<file path="src/rtl/stall_req_unit.sv">
// Hazard and stall request generator for the 4-stage IF/ID/EX/WB pipeline.
// The four *_req bits feed the downstream OR gate that forms the global stall;
// the unit also drives the per-stage write-enable, bubble and flush controls
// and keeps a saturating count of stalled cycles for performance debug.
module stall_req_unit #(
    parameter int unsigned MULT_CYCLES = 4,
    parameter int unsigned CNT_W       = 16
) (
    input  logic             i_clk,
    input  logic             i_reset,
    input  logic [4:0]       i_id_rs,
    input  logic [4:0]       i_id_rt,
    input  logic             i_id_uses_rt,
    input  logic [4:0]       i_ex_rd,
    input  logic             i_ex_mem_read,
    input  logic             i_ex_mult_start,
    input  logic             i_ex_branch_taken,
    input  logic             i_mem_req,
    input  logic             i_mem_ready,
    output logic             o_load_use_req,
    output logic             o_mult_busy_req,
    output logic             o_mem_wait_req,
    output logic             o_branch_flush_req,
    output logic             o_pc_write,
    output logic             o_ifid_write,
    output logic             o_idex_bubble,
    output logic             o_ifid_flush,
    output logic [CNT_W-1:0] o_stall_cycles
);

    typedef enum logic [0:0] {
        StIdle,
        StMult
    } state_e;

    // The start cycle is the first multiply cycle, so the counter covers the rest.
    localparam logic [3:0] MultLoad = 4'(MULT_CYCLES - 1);
    localparam logic [CNT_W-1:0] CntMax = {CNT_W{1'b1}};

    state_e           r_state;
    state_e           w_state_next;
    logic [3:0]       r_mult_cnt;
    logic [3:0]       w_mult_cnt_next;
    logic             r_branch_pending;
    logic             w_branch_pending_next;
    logic [CNT_W-1:0] r_stall_cycles;
    logic [CNT_W-1:0] w_stall_cycles_next;

    logic w_hz;
    logic w_mem_wait;
    logic w_mult_busy;
    logic w_hold;
    logic w_branch_flush;
    logic w_load_use;
    logic w_stall;
    logic w_any_req;

    // Request decode; reset forces every request low so the controls sit at
    // their reset values while reset is applied, even if state is still unknown.
    always_comb begin
        w_hz = i_ex_mem_read && (i_ex_rd != 5'd0) &&
               ((i_ex_rd == i_id_rs) || (i_id_uses_rt && (i_ex_rd == i_id_rt)));
        w_mem_wait     = !i_reset && i_mem_req && !i_mem_ready;
        w_mult_busy    = !i_reset && (r_state == StMult);
        w_hold         = w_mult_busy || w_mem_wait;
        // Hold beats flush; a held branch is remembered and flushed later.
        w_branch_flush = !i_reset && (i_ex_branch_taken || r_branch_pending) && !w_hold;
        // A flushing branch squashes the dependent instruction, so no stall needed.
        w_load_use     = !i_reset && w_hz && (r_state == StIdle) && !w_branch_flush;
        w_stall        = w_load_use || w_mult_busy || w_mem_wait;
        w_any_req      = w_stall || w_branch_flush;
    end

    // Pipeline control outputs.
    always_comb begin
        o_load_use_req     = w_load_use;
        o_mult_busy_req    = w_mult_busy;
        o_mem_wait_req     = w_mem_wait;
        o_branch_flush_req = w_branch_flush;
        o_pc_write         = w_hold ? 1'b0 : (!w_stall || w_branch_flush);
        o_ifid_write       = !w_stall;
        o_idex_bubble      = w_load_use || w_branch_flush;
        o_ifid_flush       = w_branch_flush;
        o_stall_cycles     = r_stall_cycles;
    end

    // Multiply FSM next state; the countdown freezes while memory is stalling.
    always_comb begin
        w_state_next    = r_state;
        w_mult_cnt_next = r_mult_cnt;
        unique case (r_state)
            StIdle: begin
                if (i_ex_mult_start) begin
                    w_state_next    = StMult;
                    w_mult_cnt_next = MultLoad;
                end
            end
            StMult: begin
                if (!w_mem_wait) begin
                    if (r_mult_cnt == 4'd1) begin
                        w_state_next    = StIdle;
                        w_mult_cnt_next = 4'd0;
                    end else begin
                        w_mult_cnt_next = r_mult_cnt - 4'd1;
                    end
                end
            end
            default: begin
                w_state_next    = StIdle;
                w_mult_cnt_next = 4'd0;
            end
        endcase
    end

    // Pending-branch flag and saturating stall counter next values.
    always_comb begin
        w_branch_pending_next = r_branch_pending;
        if (w_branch_flush) begin
            w_branch_pending_next = 1'b0;
        end else if (i_ex_branch_taken && w_hold) begin
            w_branch_pending_next = 1'b1;
        end

        w_stall_cycles_next = r_stall_cycles;
        if (w_any_req && (r_stall_cycles != CntMax)) begin
            w_stall_cycles_next = r_stall_cycles + CNT_W'(1);
        end
    end

    // State registers with synchronous, dominant reset.
    always_ff @(posedge i_clk) begin
        if (i_reset) begin
            r_state          <= StIdle;
            r_mult_cnt       <= 4'd0;
            r_branch_pending <= 1'b0;
            r_stall_cycles   <= '0;
        end else begin
            r_state          <= w_state_next;
            r_mult_cnt       <= w_mult_cnt_next;
            r_branch_pending <= w_branch_pending_next;
            r_stall_cycles   <= w_stall_cycles_next;
        end
    end

endmodule

</file>
<file path="config.mk">
export PLATFORM = ihp-sg13g2
export DESIGN_NAME = stall_req_unit
export DESIGN_NICKNAME = d
export VERILOG_FILES = /design/src/rtl/stall_req_unit.sv
export SDC_FILE = /design/constraint.sdc
export NUM_CORES = 1
export LEC_CHECK = 0
export BUFFER_PORTS_ARGS = -buffer_cell sg13g2_buf_2
export CAP_MARGIN = 20
export CORE_UTILIZATION = 45
export CTS_BUF_LIST = sg13g2_buf_2 sg13g2_buf_4 sg13g2_buf_8
export DETAILED_ROUTE_END_ITERATION = 8
export PLACE_DENSITY_LB_ADDON = 0.15
export SLEW_MARGIN = 40
export SYNTH_ARGS = -nofsm -noshare
export SYNTH_HDL_FRONTEND = slang
export SYNTH_SLANG_ARGS = --single-unit
</file>
<file path="constraint.sdc">
create_clock -name i_clk -period 2.3 [get_ports i_clk]
set_input_delay 0.46 -clock i_clk [delete_from_list [all_inputs] [get_ports i_clk]]
set_output_delay 0.46 -clock i_clk [all_outputs]
set_load 0.05 [all_outputs]
</file>
Word level (Yosys, flattened, before mapping). Index checks and enable logic that the tools add are counted.

Bits in registers: 22. Bits of input ports: 23. Output and inout bits: 24. Word-level logic and storage cells: 51.

$add $sub $neg: 2. Equal/unequal tests: 6. Mux-type cells: 9. Bitwise gates (word level): 1. Reduce and logical (&&, ||, !) cells: 29.

Operators with widths (count): 16-bit by 1-bit adder with 16-bit output, second input constant (1); 16-bit != test, second input constant (1); 1-bit logical AND (13); 4-bit 2-to-1 mux (3); 5-bit equality test (2); 1-bit logical OR (8); 4-bit one-hot mux with 2 select lines (1); 1-bit logical NOT (5); 5-bit nonzero test (1); 4-bit by 1-bit equality test with 1-bit output, second input constant (1); 1-bit 2-to-1 mux (4); 2-bit != test, second input constant (2); 4-bit by 1-bit subtractor with 4-bit output, second input constant (1); 1-bit one-hot mux with 2 select lines (1); 2-bit AND reduction (1); 2-bit OR reduction (1); 1-bit NOT (1).

Logic depth before layout (Yosys ltp). Gate-level depths: netlist of the first run.

Word-level depth: 13. Depth in mapped cells: 8. Depth with buffers taken out: 6.

Worst setup path before layout of the first run. Ideal clock, no wire load.

Path type: input port to output port. Start: input i_mem_req. End: output o_pc_write. Arrival: 1.768 ns. Data required time: 1.840 ns. Path slack: 0.072 ns. Cell stages on the path: 6. Path buffers: 1. Cell sequence: nor2b_1 > or2_1 > nand4_1 > nor2_1 > nor2_1 > buf_1.

Longest elaborated chain between the ends: 12.

RTL lines: start: declaration (line 18) `input logic i_mem_req,`; 1-bit logical AND (2 in a row) (line 63) `w_mem_wait = !i_reset && i_mem_req && !i_mem_ready;`; 1-bit logical OR (line 65) `w_hold = w_mult_busy || w_mem_wait;`; 1-bit logical NOT (line 67) `w_branch_flush = !i_reset && (i_ex_branch_taken || r_branch_pending) && !w_hold;`; 1-bit logical AND (line 67); 1-bit logical NOT (line 69) `w_load_use = !i_reset && w_hz && (r_state == StIdle) && !w_branch_flush;`; 1-bit logical AND (line 69); named net o_load_use_req (line 20) `output logic o_load_use_req,`; 1-bit logical OR (2 in a row) (line 70) `w_stall = w_load_use || w_mult_busy || w_mem_wait;`; 1-bit logical NOT; named net o_ifid_write (line 25) `output logic o_ifid_write,`; 1-bit logical OR (line 80) `o_pc_write = w_hold ? 1'b0 : (!w_stall || w_branch_flush);`; 1-bit 2-to-1 mux (line 80); end: declaration (line 24) `output logic o_pc_write,`.

The timed path passes the listed nets, and every way through them passes these cells.

Worst setup path after layout of the first run.
Start: input i_ex_rd[3]. End: output o_idex_bubble.

Longest elaborated chain between the ends: 8. Elaborated cells between the ends (all ways): 11. Those cells by class: eq/ne: 2; reduce/logical: 9.

RTL lines: start: declaration (line 14) `input logic [4:0] i_ex_rd,`; 5-bit equality test (line 62) `((i_ex_rd == i_id_rs) || (i_id_uses_rt && (i_ex_rd == i_id_rt)));`; 1-bit logical AND (line 62); 1-bit logical OR (line 62); 1-bit logical AND * (line 61) `w_hz = i_ex_mem_read && (i_ex_rd != 5'd0) &&`; 1-bit logical AND * (3 in a row) (line 69); 1-bit logical OR * (line 82) `o_idex_bubble = w_load_use || w_branch_flush;`; end: declaration (line 26) `output logic o_idex_bubble,`.

Every way passes the cells marked *; elsewhere a longest branch is shown, timed or not.

==> results of run 1 <==
metrics by stage:
stage | setup WS, ps | instances
floorplan | 72.0 | 192
global placement | 486 | 240
detailed placement | 426 | 240
CTS | 527 | 247
global route | 439 | 247
finish | 525 | 247
routing by layer:
| layer | part of all wire, % | track usage, % |
|---|---|---|
| Metal5 | 0 | 0 |
| Metal4 | 2.1 | 0 |
| Metal3 | 43 | 8.69 |
| Metal2 | 55 | 14.2 |
path summary, 6_finish.rpt:
kind	start	endpoint	slack (ps)	cells after the start
worst max-delay path	i_ex_rd[3]	o_idex_bubble	520	7
worst min-delay path	r_mult_cnt[3]$_SDFFE_PP0P_	r_mult_cnt[3]$_SDFFE_PP0P_	330	2
worst max register to register	r_state$_SDFF_PP0_	o_stall_cycles[13]$_SDFFE_PP0P_	810	7
worst min register to register	r_mult_cnt[3]$_SDFFE_PP0P_	r_mult_cnt[3]$_SDFFE_PP0P_	330	2
final cells by class:
type	instances	area [µm²]	share of cell area, %
Clock buffer	5	72.6	2.25
Clock inverter	2	10.9	0.338
Inverter	10	54.4	1.69
Multi-Input combinational cell	130	1360	42.1
Sequential cell	22	1080	33.4
Tie cell	22	160	4.95
Timing Repair Buffer	56	490	15.2
tightest hold or removal path, delay by kind of cell (launching register included):
| family | cells | cell delay, ps |
|---|---|---|
| flops | 1 | 190 |
| compound gates | 2 | 100 |
state kept, by name, summed over array words and instances, names as in the netlist:
signal	cells
r_branch_pending	1
r_state	1
o_stall_cycles	16
r_mult_cnt	4
synthesized netlist by cell type (all sizes together) (3+ instances only):
cell type  count
o21ai         10
and3           3
xor2           9
nand2          7
nor3           4
dfrbpq        22
nor4           6
buf            8
inv           10
a221oi         3
and4           4
nand3          9
and2           4
a21oi         11
a21o           8
nand2b         8
nand4          7
mux2           4
nor2          20
or2            3
nor2b          6
power by group through the flow:
stage	registers (W)	clock network (W)	logic [W]
finish	0.000543	0.000161	0.000109
global route	0.000544	0.000189	0.000120
detailed placement	0.000549	0	0.000109
floorplan	0.000554	0	0.0000720
CTS	0.000543	0.000170	0.000109
global placement	0.000550	0	0.000107
logic make-up after synthesis:
logic type	Yosys count	share of synthesized area, %
and+or+nand+nor	83	30.6
other	1	0.282
DFF	22	41.9
AOI/OAI and AO/OA	33	13.7
xor gates and xnor gates	10	5.64
buffers and inverters	18	5.14
muxes	4	2.82
==> summary.md, run 1 <==
| Metric | Value |
|---|---|
| H-Tree Level Count | `2` |
| Metal3 wire length | `around 2100 µm` |
| Global-route wire length before repair | `7730 µm` |
| Reg power frac | `about 67%` |
| Area of the core | `5410 µm²` |
| CP endpoint kind | `output port` |
| Worst-Skew Late Latency | `190 ps` |
| Row cnt | `19` |
| Vias | `1,325` |
| CP Data Arrival Time | `around 1300 ps` |
| Clock network fraction of total power | `between 10% and 20%` |
| Post-DRT Antenna Nets | `0` |
| Logic pwr share | `~13%` |
| Critical-path cell list | `buf_2, xor2_1, nor4_1, a22oi_1, nor2_1, or2_1, buf_2` |
| Power Total | `~0.0008 W` |
| Hold Fails Final Rpt | `0` |
| Unrepaired setup endpoints after global routing | `no` |
| Max stage delay on crit path | `~180 ps` |
| CTS Buffer Depth | `2` |
| Port Buffer Count | `46` |
| Sw frac | `about a fifth` |
| Clock sink count | `22` |
| WP buf/inv | `2` |
| Drt via density | `approximately 5.4` |
| Root Buffer | `buf_4` |
| Die Y | `~110 µm` |
| Cell count after synthesis | `about 170` |
| Clock slew at reported path FFs | `~40 ps` |
| Io pins | `47` |
| Final instance area | `3220 µm²` |
| Syn Area/Cell | `~15 µm²` |
| # diodes | `0` |
| Worst Tran Pin Value | `approximately 280 ps` |
| Routability Congestion | `between 0.5 and 0.6` |
| Final min period | `1780 ps` |
| Metal4 WL | `slightly above 100 µm` |
| Fin util | `59.5%` |
| Primary FF master, synth | `dfrbpq_1` |
| Leak | `~150 nW` |
| Hold_ws | `326 ps` |
| WP data required | `about 1800 ps` |
| NumNets Final | `270` |
| Final WL | `4830 µm` |
| CTS resizes | `0` |
| Sequential area share after synthesis | `a little over two fifths` |
| Max rail drop VDD | `2820 µV` |
| Final Skew | `3.13 ps` |
| Leading area contributor after synthesis | `dfrbpq_1` |
| Max-fanout violation count | `0` |
| Pwr/cell area | `between 200 and 300 nW/µm²` |
| Hold_buf cts | `0` |
| Most used cell along the critical path | `buf_2` |
| TritonCTS buffer count | `5` |
| Layout cell share with drive strength beyond 1 | `a little under a quarter` |
| Post-synth cell types | `33` |
| Drt drc | `0` |
| NetSw | `0.000155 W` |
| Global Route Usage Sum | `roughly 5.5%` |
| Placed cell area | `roughly 3100 µm²` |
| Initial antenna violation count | `0` |
| MaxCap Viol Count | `0` |
| Most common cell after layout, fill and taps aside | `buf_2` |
| DIE AREA | `12,200 µm²` |
| CP top delay family | `simple AND/OR/NAND/NOR gates` |
| Initial Util | `47.6%` |
| Die X | `111 µm` |
| Slew Limit Fails | `0` |
| Tapcells | `0` |
| Commonest non-fill, non-tap cells in the layout | `buf_2, dfrbpq_1, tiehi` |
| Drt initial violations | `79` |
| CP max FO | `3` |
| DRT Metal2 WL | `2650 µm` |
| Final setup violation count | `0` |
| Layout area overhead | `25.2%` |
| Drt first pass iters | `4` |
| Synth top area cells | `dfrbpq_1, nor2_1, xor2_1, a21o_1, a21oi_1` |
| Status | `finished clean` |
| DP HPWL | `~4000 µm` |
| CP Launch Type | `primary input` |
| GRT overflow | `0` |
| Critical path's slowest cell | `nor4_1` |
| Post-Syn Area | `approximately 2600 µm²` |
| Fin crit share | `77.2%` |
| Worst Setup Path Type | `in -> out` |
| Vias in the first global route | `~1,400` |
| Routed len/inst | `19.5 µm` |
| FF+latch count, synth | `22` |
| Rel. slew slack | `between 80% and 90%` |
| Hold Crit Class | `reg -> reg` |
| Largest net degree at the start of global routing | `9` |
| Max Clk Rate | `~0.56 GHz` |
| Int Pwr | `about 0.00066 W` |
| Yosys warnings | `1` |
| CTS tree | `built` |
| Synth top area share | `between 40% and 50%` |
| FILL cells | `316` |
| Setup_tns | `0 ps` |
| Post-CTS setup buffers | `0` |
(Power assumes the default switching activity.)
==> run 2: changes to the inputs <==
ABC_AREA = 1   (was not set)
clock period = 1.5 ns   (was 2.3 ns; I/O delays follow)
==> run 2 against run 1 <==
  * Critical path depth increased by 5
  * Synthesized cell count increased by 16%
  * Setup slack got worse by 500 ps
  * Clock skew decreased by 0.92 ps
  * Power increased by 56%
  * Sequential power increased by 52%
  * Critical path type is now reg -> reg
==> summary.md, run 2 <==
| Metric | Value |
|---|---|
| Status | `finished clean` |
| Global Route Metal2 Usage | `14.1% (-0.11 points)` |
| Routed len/inst | `18.4 µm (-5.7%)` |
| Post-Syn Area | `2650 µm² (+3.0%)` |
| Area of the core | `5480 µm² (+1.3%)` |
| Synth top area share | `40.6% (-1.2 points)` |
| Initial Util | `48.4% (+0.83 points)` |
| FF+latch count, synth | `22 (unchanged)` |
| Clock sink count | `22 (unchanged)` |
| Slew Limit Fails | `0 (unchanged)` |
| Max reg flops | `16 (unchanged)` |
| Crit path depth | `12 (+5)` |
| GR Util Metal4 | `0% (unchanged)` |
| Hold Fails Final Rpt | `0 (unchanged)` |
| Setup_tns | `0 ps (unchanged)` |
| Most used cell along the critical path | `nand3_1` |
| Sequential area share after synthesis | `40.6% (-1.2 points)` |
| CP top delay family | `simple AND/OR/NAND/NOR gates` |
| Post-DRT Antenna Nets | `0 (unchanged)` |
| FF-to-FF Start | `o_stall_cycles[1]$_SDFFE_PP0P_` |
| Initial antenna violation count | `0 (unchanged)` |
| Tapcells | `0 (unchanged)` |
| Worst reg2reg setup slack | `30 ps (-780 ps)` |
| Final Skew | `2.21 ps (-0.918 ps)` |
| TritonCTS buffer count | `5 (unchanged)` |
| DIE AREA | `12,500 µm² (+2.1%)` |
| CTS Buffer Depth | `2 (unchanged)` |
| Final min period | `between 1000 and 1500 ps` |
| GRT overflow | `0 (unchanged)` |
| Hold depth | `2 (unchanged)` |
| Logic pwr share | `14.9% (+1.5 points)` |
| Commonest non-fill, non-tap cells in the layout | `buf_2, nand2_1, inv_1, buf_1, tiehi` |
| Leading area contributor after synthesis | `dfrbpq_1` |
| Syn Area/Cell | `13.4 µm² (-11%)` |
| Synth top area cells | `dfrbpq_1, nand2_1, nand3_1, a21oi_1, inv_1` |
| Worst Setup Path Type | `reg -> reg` |
| Post-synth cell types | `25 (-24%)` |
| Vias | `1,447 (+9.2%)` |
| Non-Filler Instances | `292 (+18%)` |
| Most common cell in the synthesized netlist | `nand2_1` |
| Leak | `136 nW (-7.7%)` |
| Die X | `112 µm (+1.0%)` |
| Worst r2r path cells | `12 (+5)` |
| Synth cell count leaders | `nand2_1, inv_1, dfrbpq_1` |
| Final setup violation count | `0 (unchanged)` |
| Io pins | `47 (unchanged)` |
| DP HPWL | `4330 µm (+11%)` |
| Metal3 wire length | `2320 µm (+12%)` |
| Drt first pass iters | `4 (unchanged)` |
| Die Y | `112 µm (+1.0%)` |
| Hold Crit Class | `reg -> reg` |
| Yosys warnings | `1 (unchanged)` |
| CTS tree | `built` |
| Max stage delay on crit path | `200 ps (+20 ps)` |
| Fin crit share | `roughly 100%` |
| Worst-Skew Late Latency | `190 ps (about the same)` |
| NumNets Final | `315 (+17%)` |
| Global Route Usage Sum | `5.82% (+0.27 points)` |
| WP buf/inv | `2 (unchanged)` |
| MaxCap Viol Count | `0 (unchanged)` |
| NetSw | `0.000257 W (+66%)` |
| Port Buffer Count | `46 (unchanged)` |
| Vias in the first global route | `1,429 (+5.7%)` |
| Max-fanout violation count | `0 (unchanged)` |
| Max rail drop VDD | `1950 µV (-31%)` |
| H-Tree Level Count | `2 (unchanged)` |
| WP data required | `1570 ps (-270 ps)` |
| R2R Path End | `o_stall_cycles[0]$_SDFFE_PP0P_` |
| Routability Congestion | `0.466 (-13%)` |
| CP endpoint kind | `flip-flop` |
| Reg power frac | `65.1% (-1.7 points)` |
| Sw frac | `20.2% (+1.2 points)` |
| CP Launch Type | `flip-flop` |
| Max Clk Rate | `between 0.6 and 0.7 GHz` |
| Rel. slew slack | `92.0% (+3.4 points)` |
| Drt drc | `0 (unchanged)` |
| Root Buffer | `buf_4` |
| Drt initial violations | `38 (-52%)` |
| Unrepaired setup endpoints after global routing | `yes` |
| Worst Hold Launch | `r_mult_cnt[2]$_SDFFE_PP0P_` |
| Worst Tran Pin Value | `200 ps (-84.5 ps)` |
| Hold_ws | `314 ps (-12.0 ps)` |
| Int Pwr | `0.00101 W (+54%)` |
| Global-route wire length before repair | `8230 µm (+6.4%)` |
| Layout cell share with drive strength beyond 1 | `30.5% (+7.8 points)` |
| Drt via density | `4.96 (-7.6%)` |
| Metal3 Use GR | `9.69% (+1.0 points)` |
| Pwr/cell area | `357 nW/µm² (+41%)` |
| Worst Hold Path EP | `r_mult_cnt[2]$_SDFFE_PP0P_` |
| Cell count after synthesis | `198 (+16%)` |
| DRT Metal2 WL | `2940 µm (+11%)` |
| Critical-path cell list | `nand2_2, nor3_2, nand3_1, nor3_2, nand3_1, nor3_2, nand3_1, buf_2, buf_2, nand3_1, nand2_1, nor2_1` |
| Clock slew at reported path FFs | `40 ps (about the same)` |
| Metal4 WL | `120 µm (+19%)` |
| # diodes | `0 (unchanged)` |
| Layout area overhead | `34.1%` |
| Most common cell after layout, fill and taps aside | `buf_2` |
| Primary FF master, synth | `dfrbpq_1` |
| Final WL | `5380 µm (+11%)` |
| Critical path's slowest cell | `dfrbpq_2` |
| CP Data Arrival Time | `1540 ps (+220 ps)` |
| Busiest grt layer | `Metal2` |
| Largest net degree at the start of global routing | `9 (unchanged)` |
| Clock network fraction of total power | `20.0% (+0.2 points)` |
| Row cnt | `19 (unchanged)` |
| CP max FO | `7 (+4)` |
| Placed Cells | `269 (+12%)` |
[run 2: area by class of cell]
cell class	count	area (µm²)
multi-input combinational	140	1410
clock inverter	2	10.9
clock buffer	5	72.6
tie	22	160
timing repair buffer	73	640
sequential	22	1080
inverter	28	183
fill	301	1930
[run 2: kinds of logic after synthesis]
kind of cell	after synthesis	share of synthesized area, %
xor gates and xnor gates	14	7.66
AOI/OAI and AO/OA	29	10.2
DFF	22	40.6
and+or+nand+nor	97	32.4
buffers and inverters	35	8.89
other	1	0.274
[run 2: how the worst max path moves through the flow]
stage / startpoint / end / slack (ps)
after global routing: o_stall_cycles[1]$_SDFFE_PP0P_ / o_stall_cycles[0]$_SDFFE_PP0P_ / -120
after detailed placement: o_stall_cycles[3]$_SDFFE_PP0P_ / o_stall_cycles[5]$_SDFFE_PP0P_ / 20
after CTS: o_stall_cycles[3]$_SDFFE_PP0P_ / o_stall_cycles[8]$_SDFFE_PP0P_ / 4
after floorplan: i_mem_ready / o_pc_write / -220
final: o_stall_cycles[1]$_SDFFE_PP0P_ / o_stall_cycles[0]$_SDFFE_PP0P_ / 30
after global placement: i_ex_rd[4] / o_idex_bubble / 40
[run 2: what timing repair did]
| action | in CTS | in global routing |
|---|---|---|
| hold buffers | 0 | 0 |
| gates resized for setup | 0 | 21 |
| endpoints found under the setup margin | 0 | 17 |
| setup buffers | 0 | 16 |
[run 2: metal layers]
layer / up-vias / share of wire, %
Metal1: 825 / -
Metal2: 598 / 55
Metal3: 24 / 43
Metal4: 0 / 2.2
Metal5: - / 0
[run 2: metrics by stage]
step | cell area (µm²) | worst slack [ps] | utilization (%) | power [W]
2_1_floorplan | 2860 | -223 | - | 0.000959
3_3_place_gp | 3260 | 42.0 | 59.5 | 0.00101
3_5_place_dp | 3260 | 20.3 | 59.5 | 0.00102
4_1_cts | 3340 | 3.87 | 61.0 | 0.00127
5_1_grt | 3560 | -120 | 64.9 | 0.00132
6_report | 3560 | 26.7 | 64.9 | 0.00127
[run 2: worst register-to-register path: stages (launching register included)]
cell and delay [ps]:
dfrbpq_2 200, nand2_2 60, nor3_2 110, nand3_1 160, nor3_2 120, nand3_1 110
nor3_2 100, nand3_1 110, buf_2 130, buf_2 90, nand3_1 50, nand2_1 60
nor2_1 50
[run 2: power groups by stage]
stage / sequential (W) / clock (W) / combinational, W
after global placement: 0.000834 / 0 / 0.000181
after global routing: 0.000827 / 0.000288 / 0.000207
after floorplan: 0.000843 / 0 / 0.000116
final: 0.000826 / 0.000254 / 0.000189
after detailed placement: 0.000835 / 0 / 0.000182
after CTS: 0.000824 / 0.000263 / 0.000183
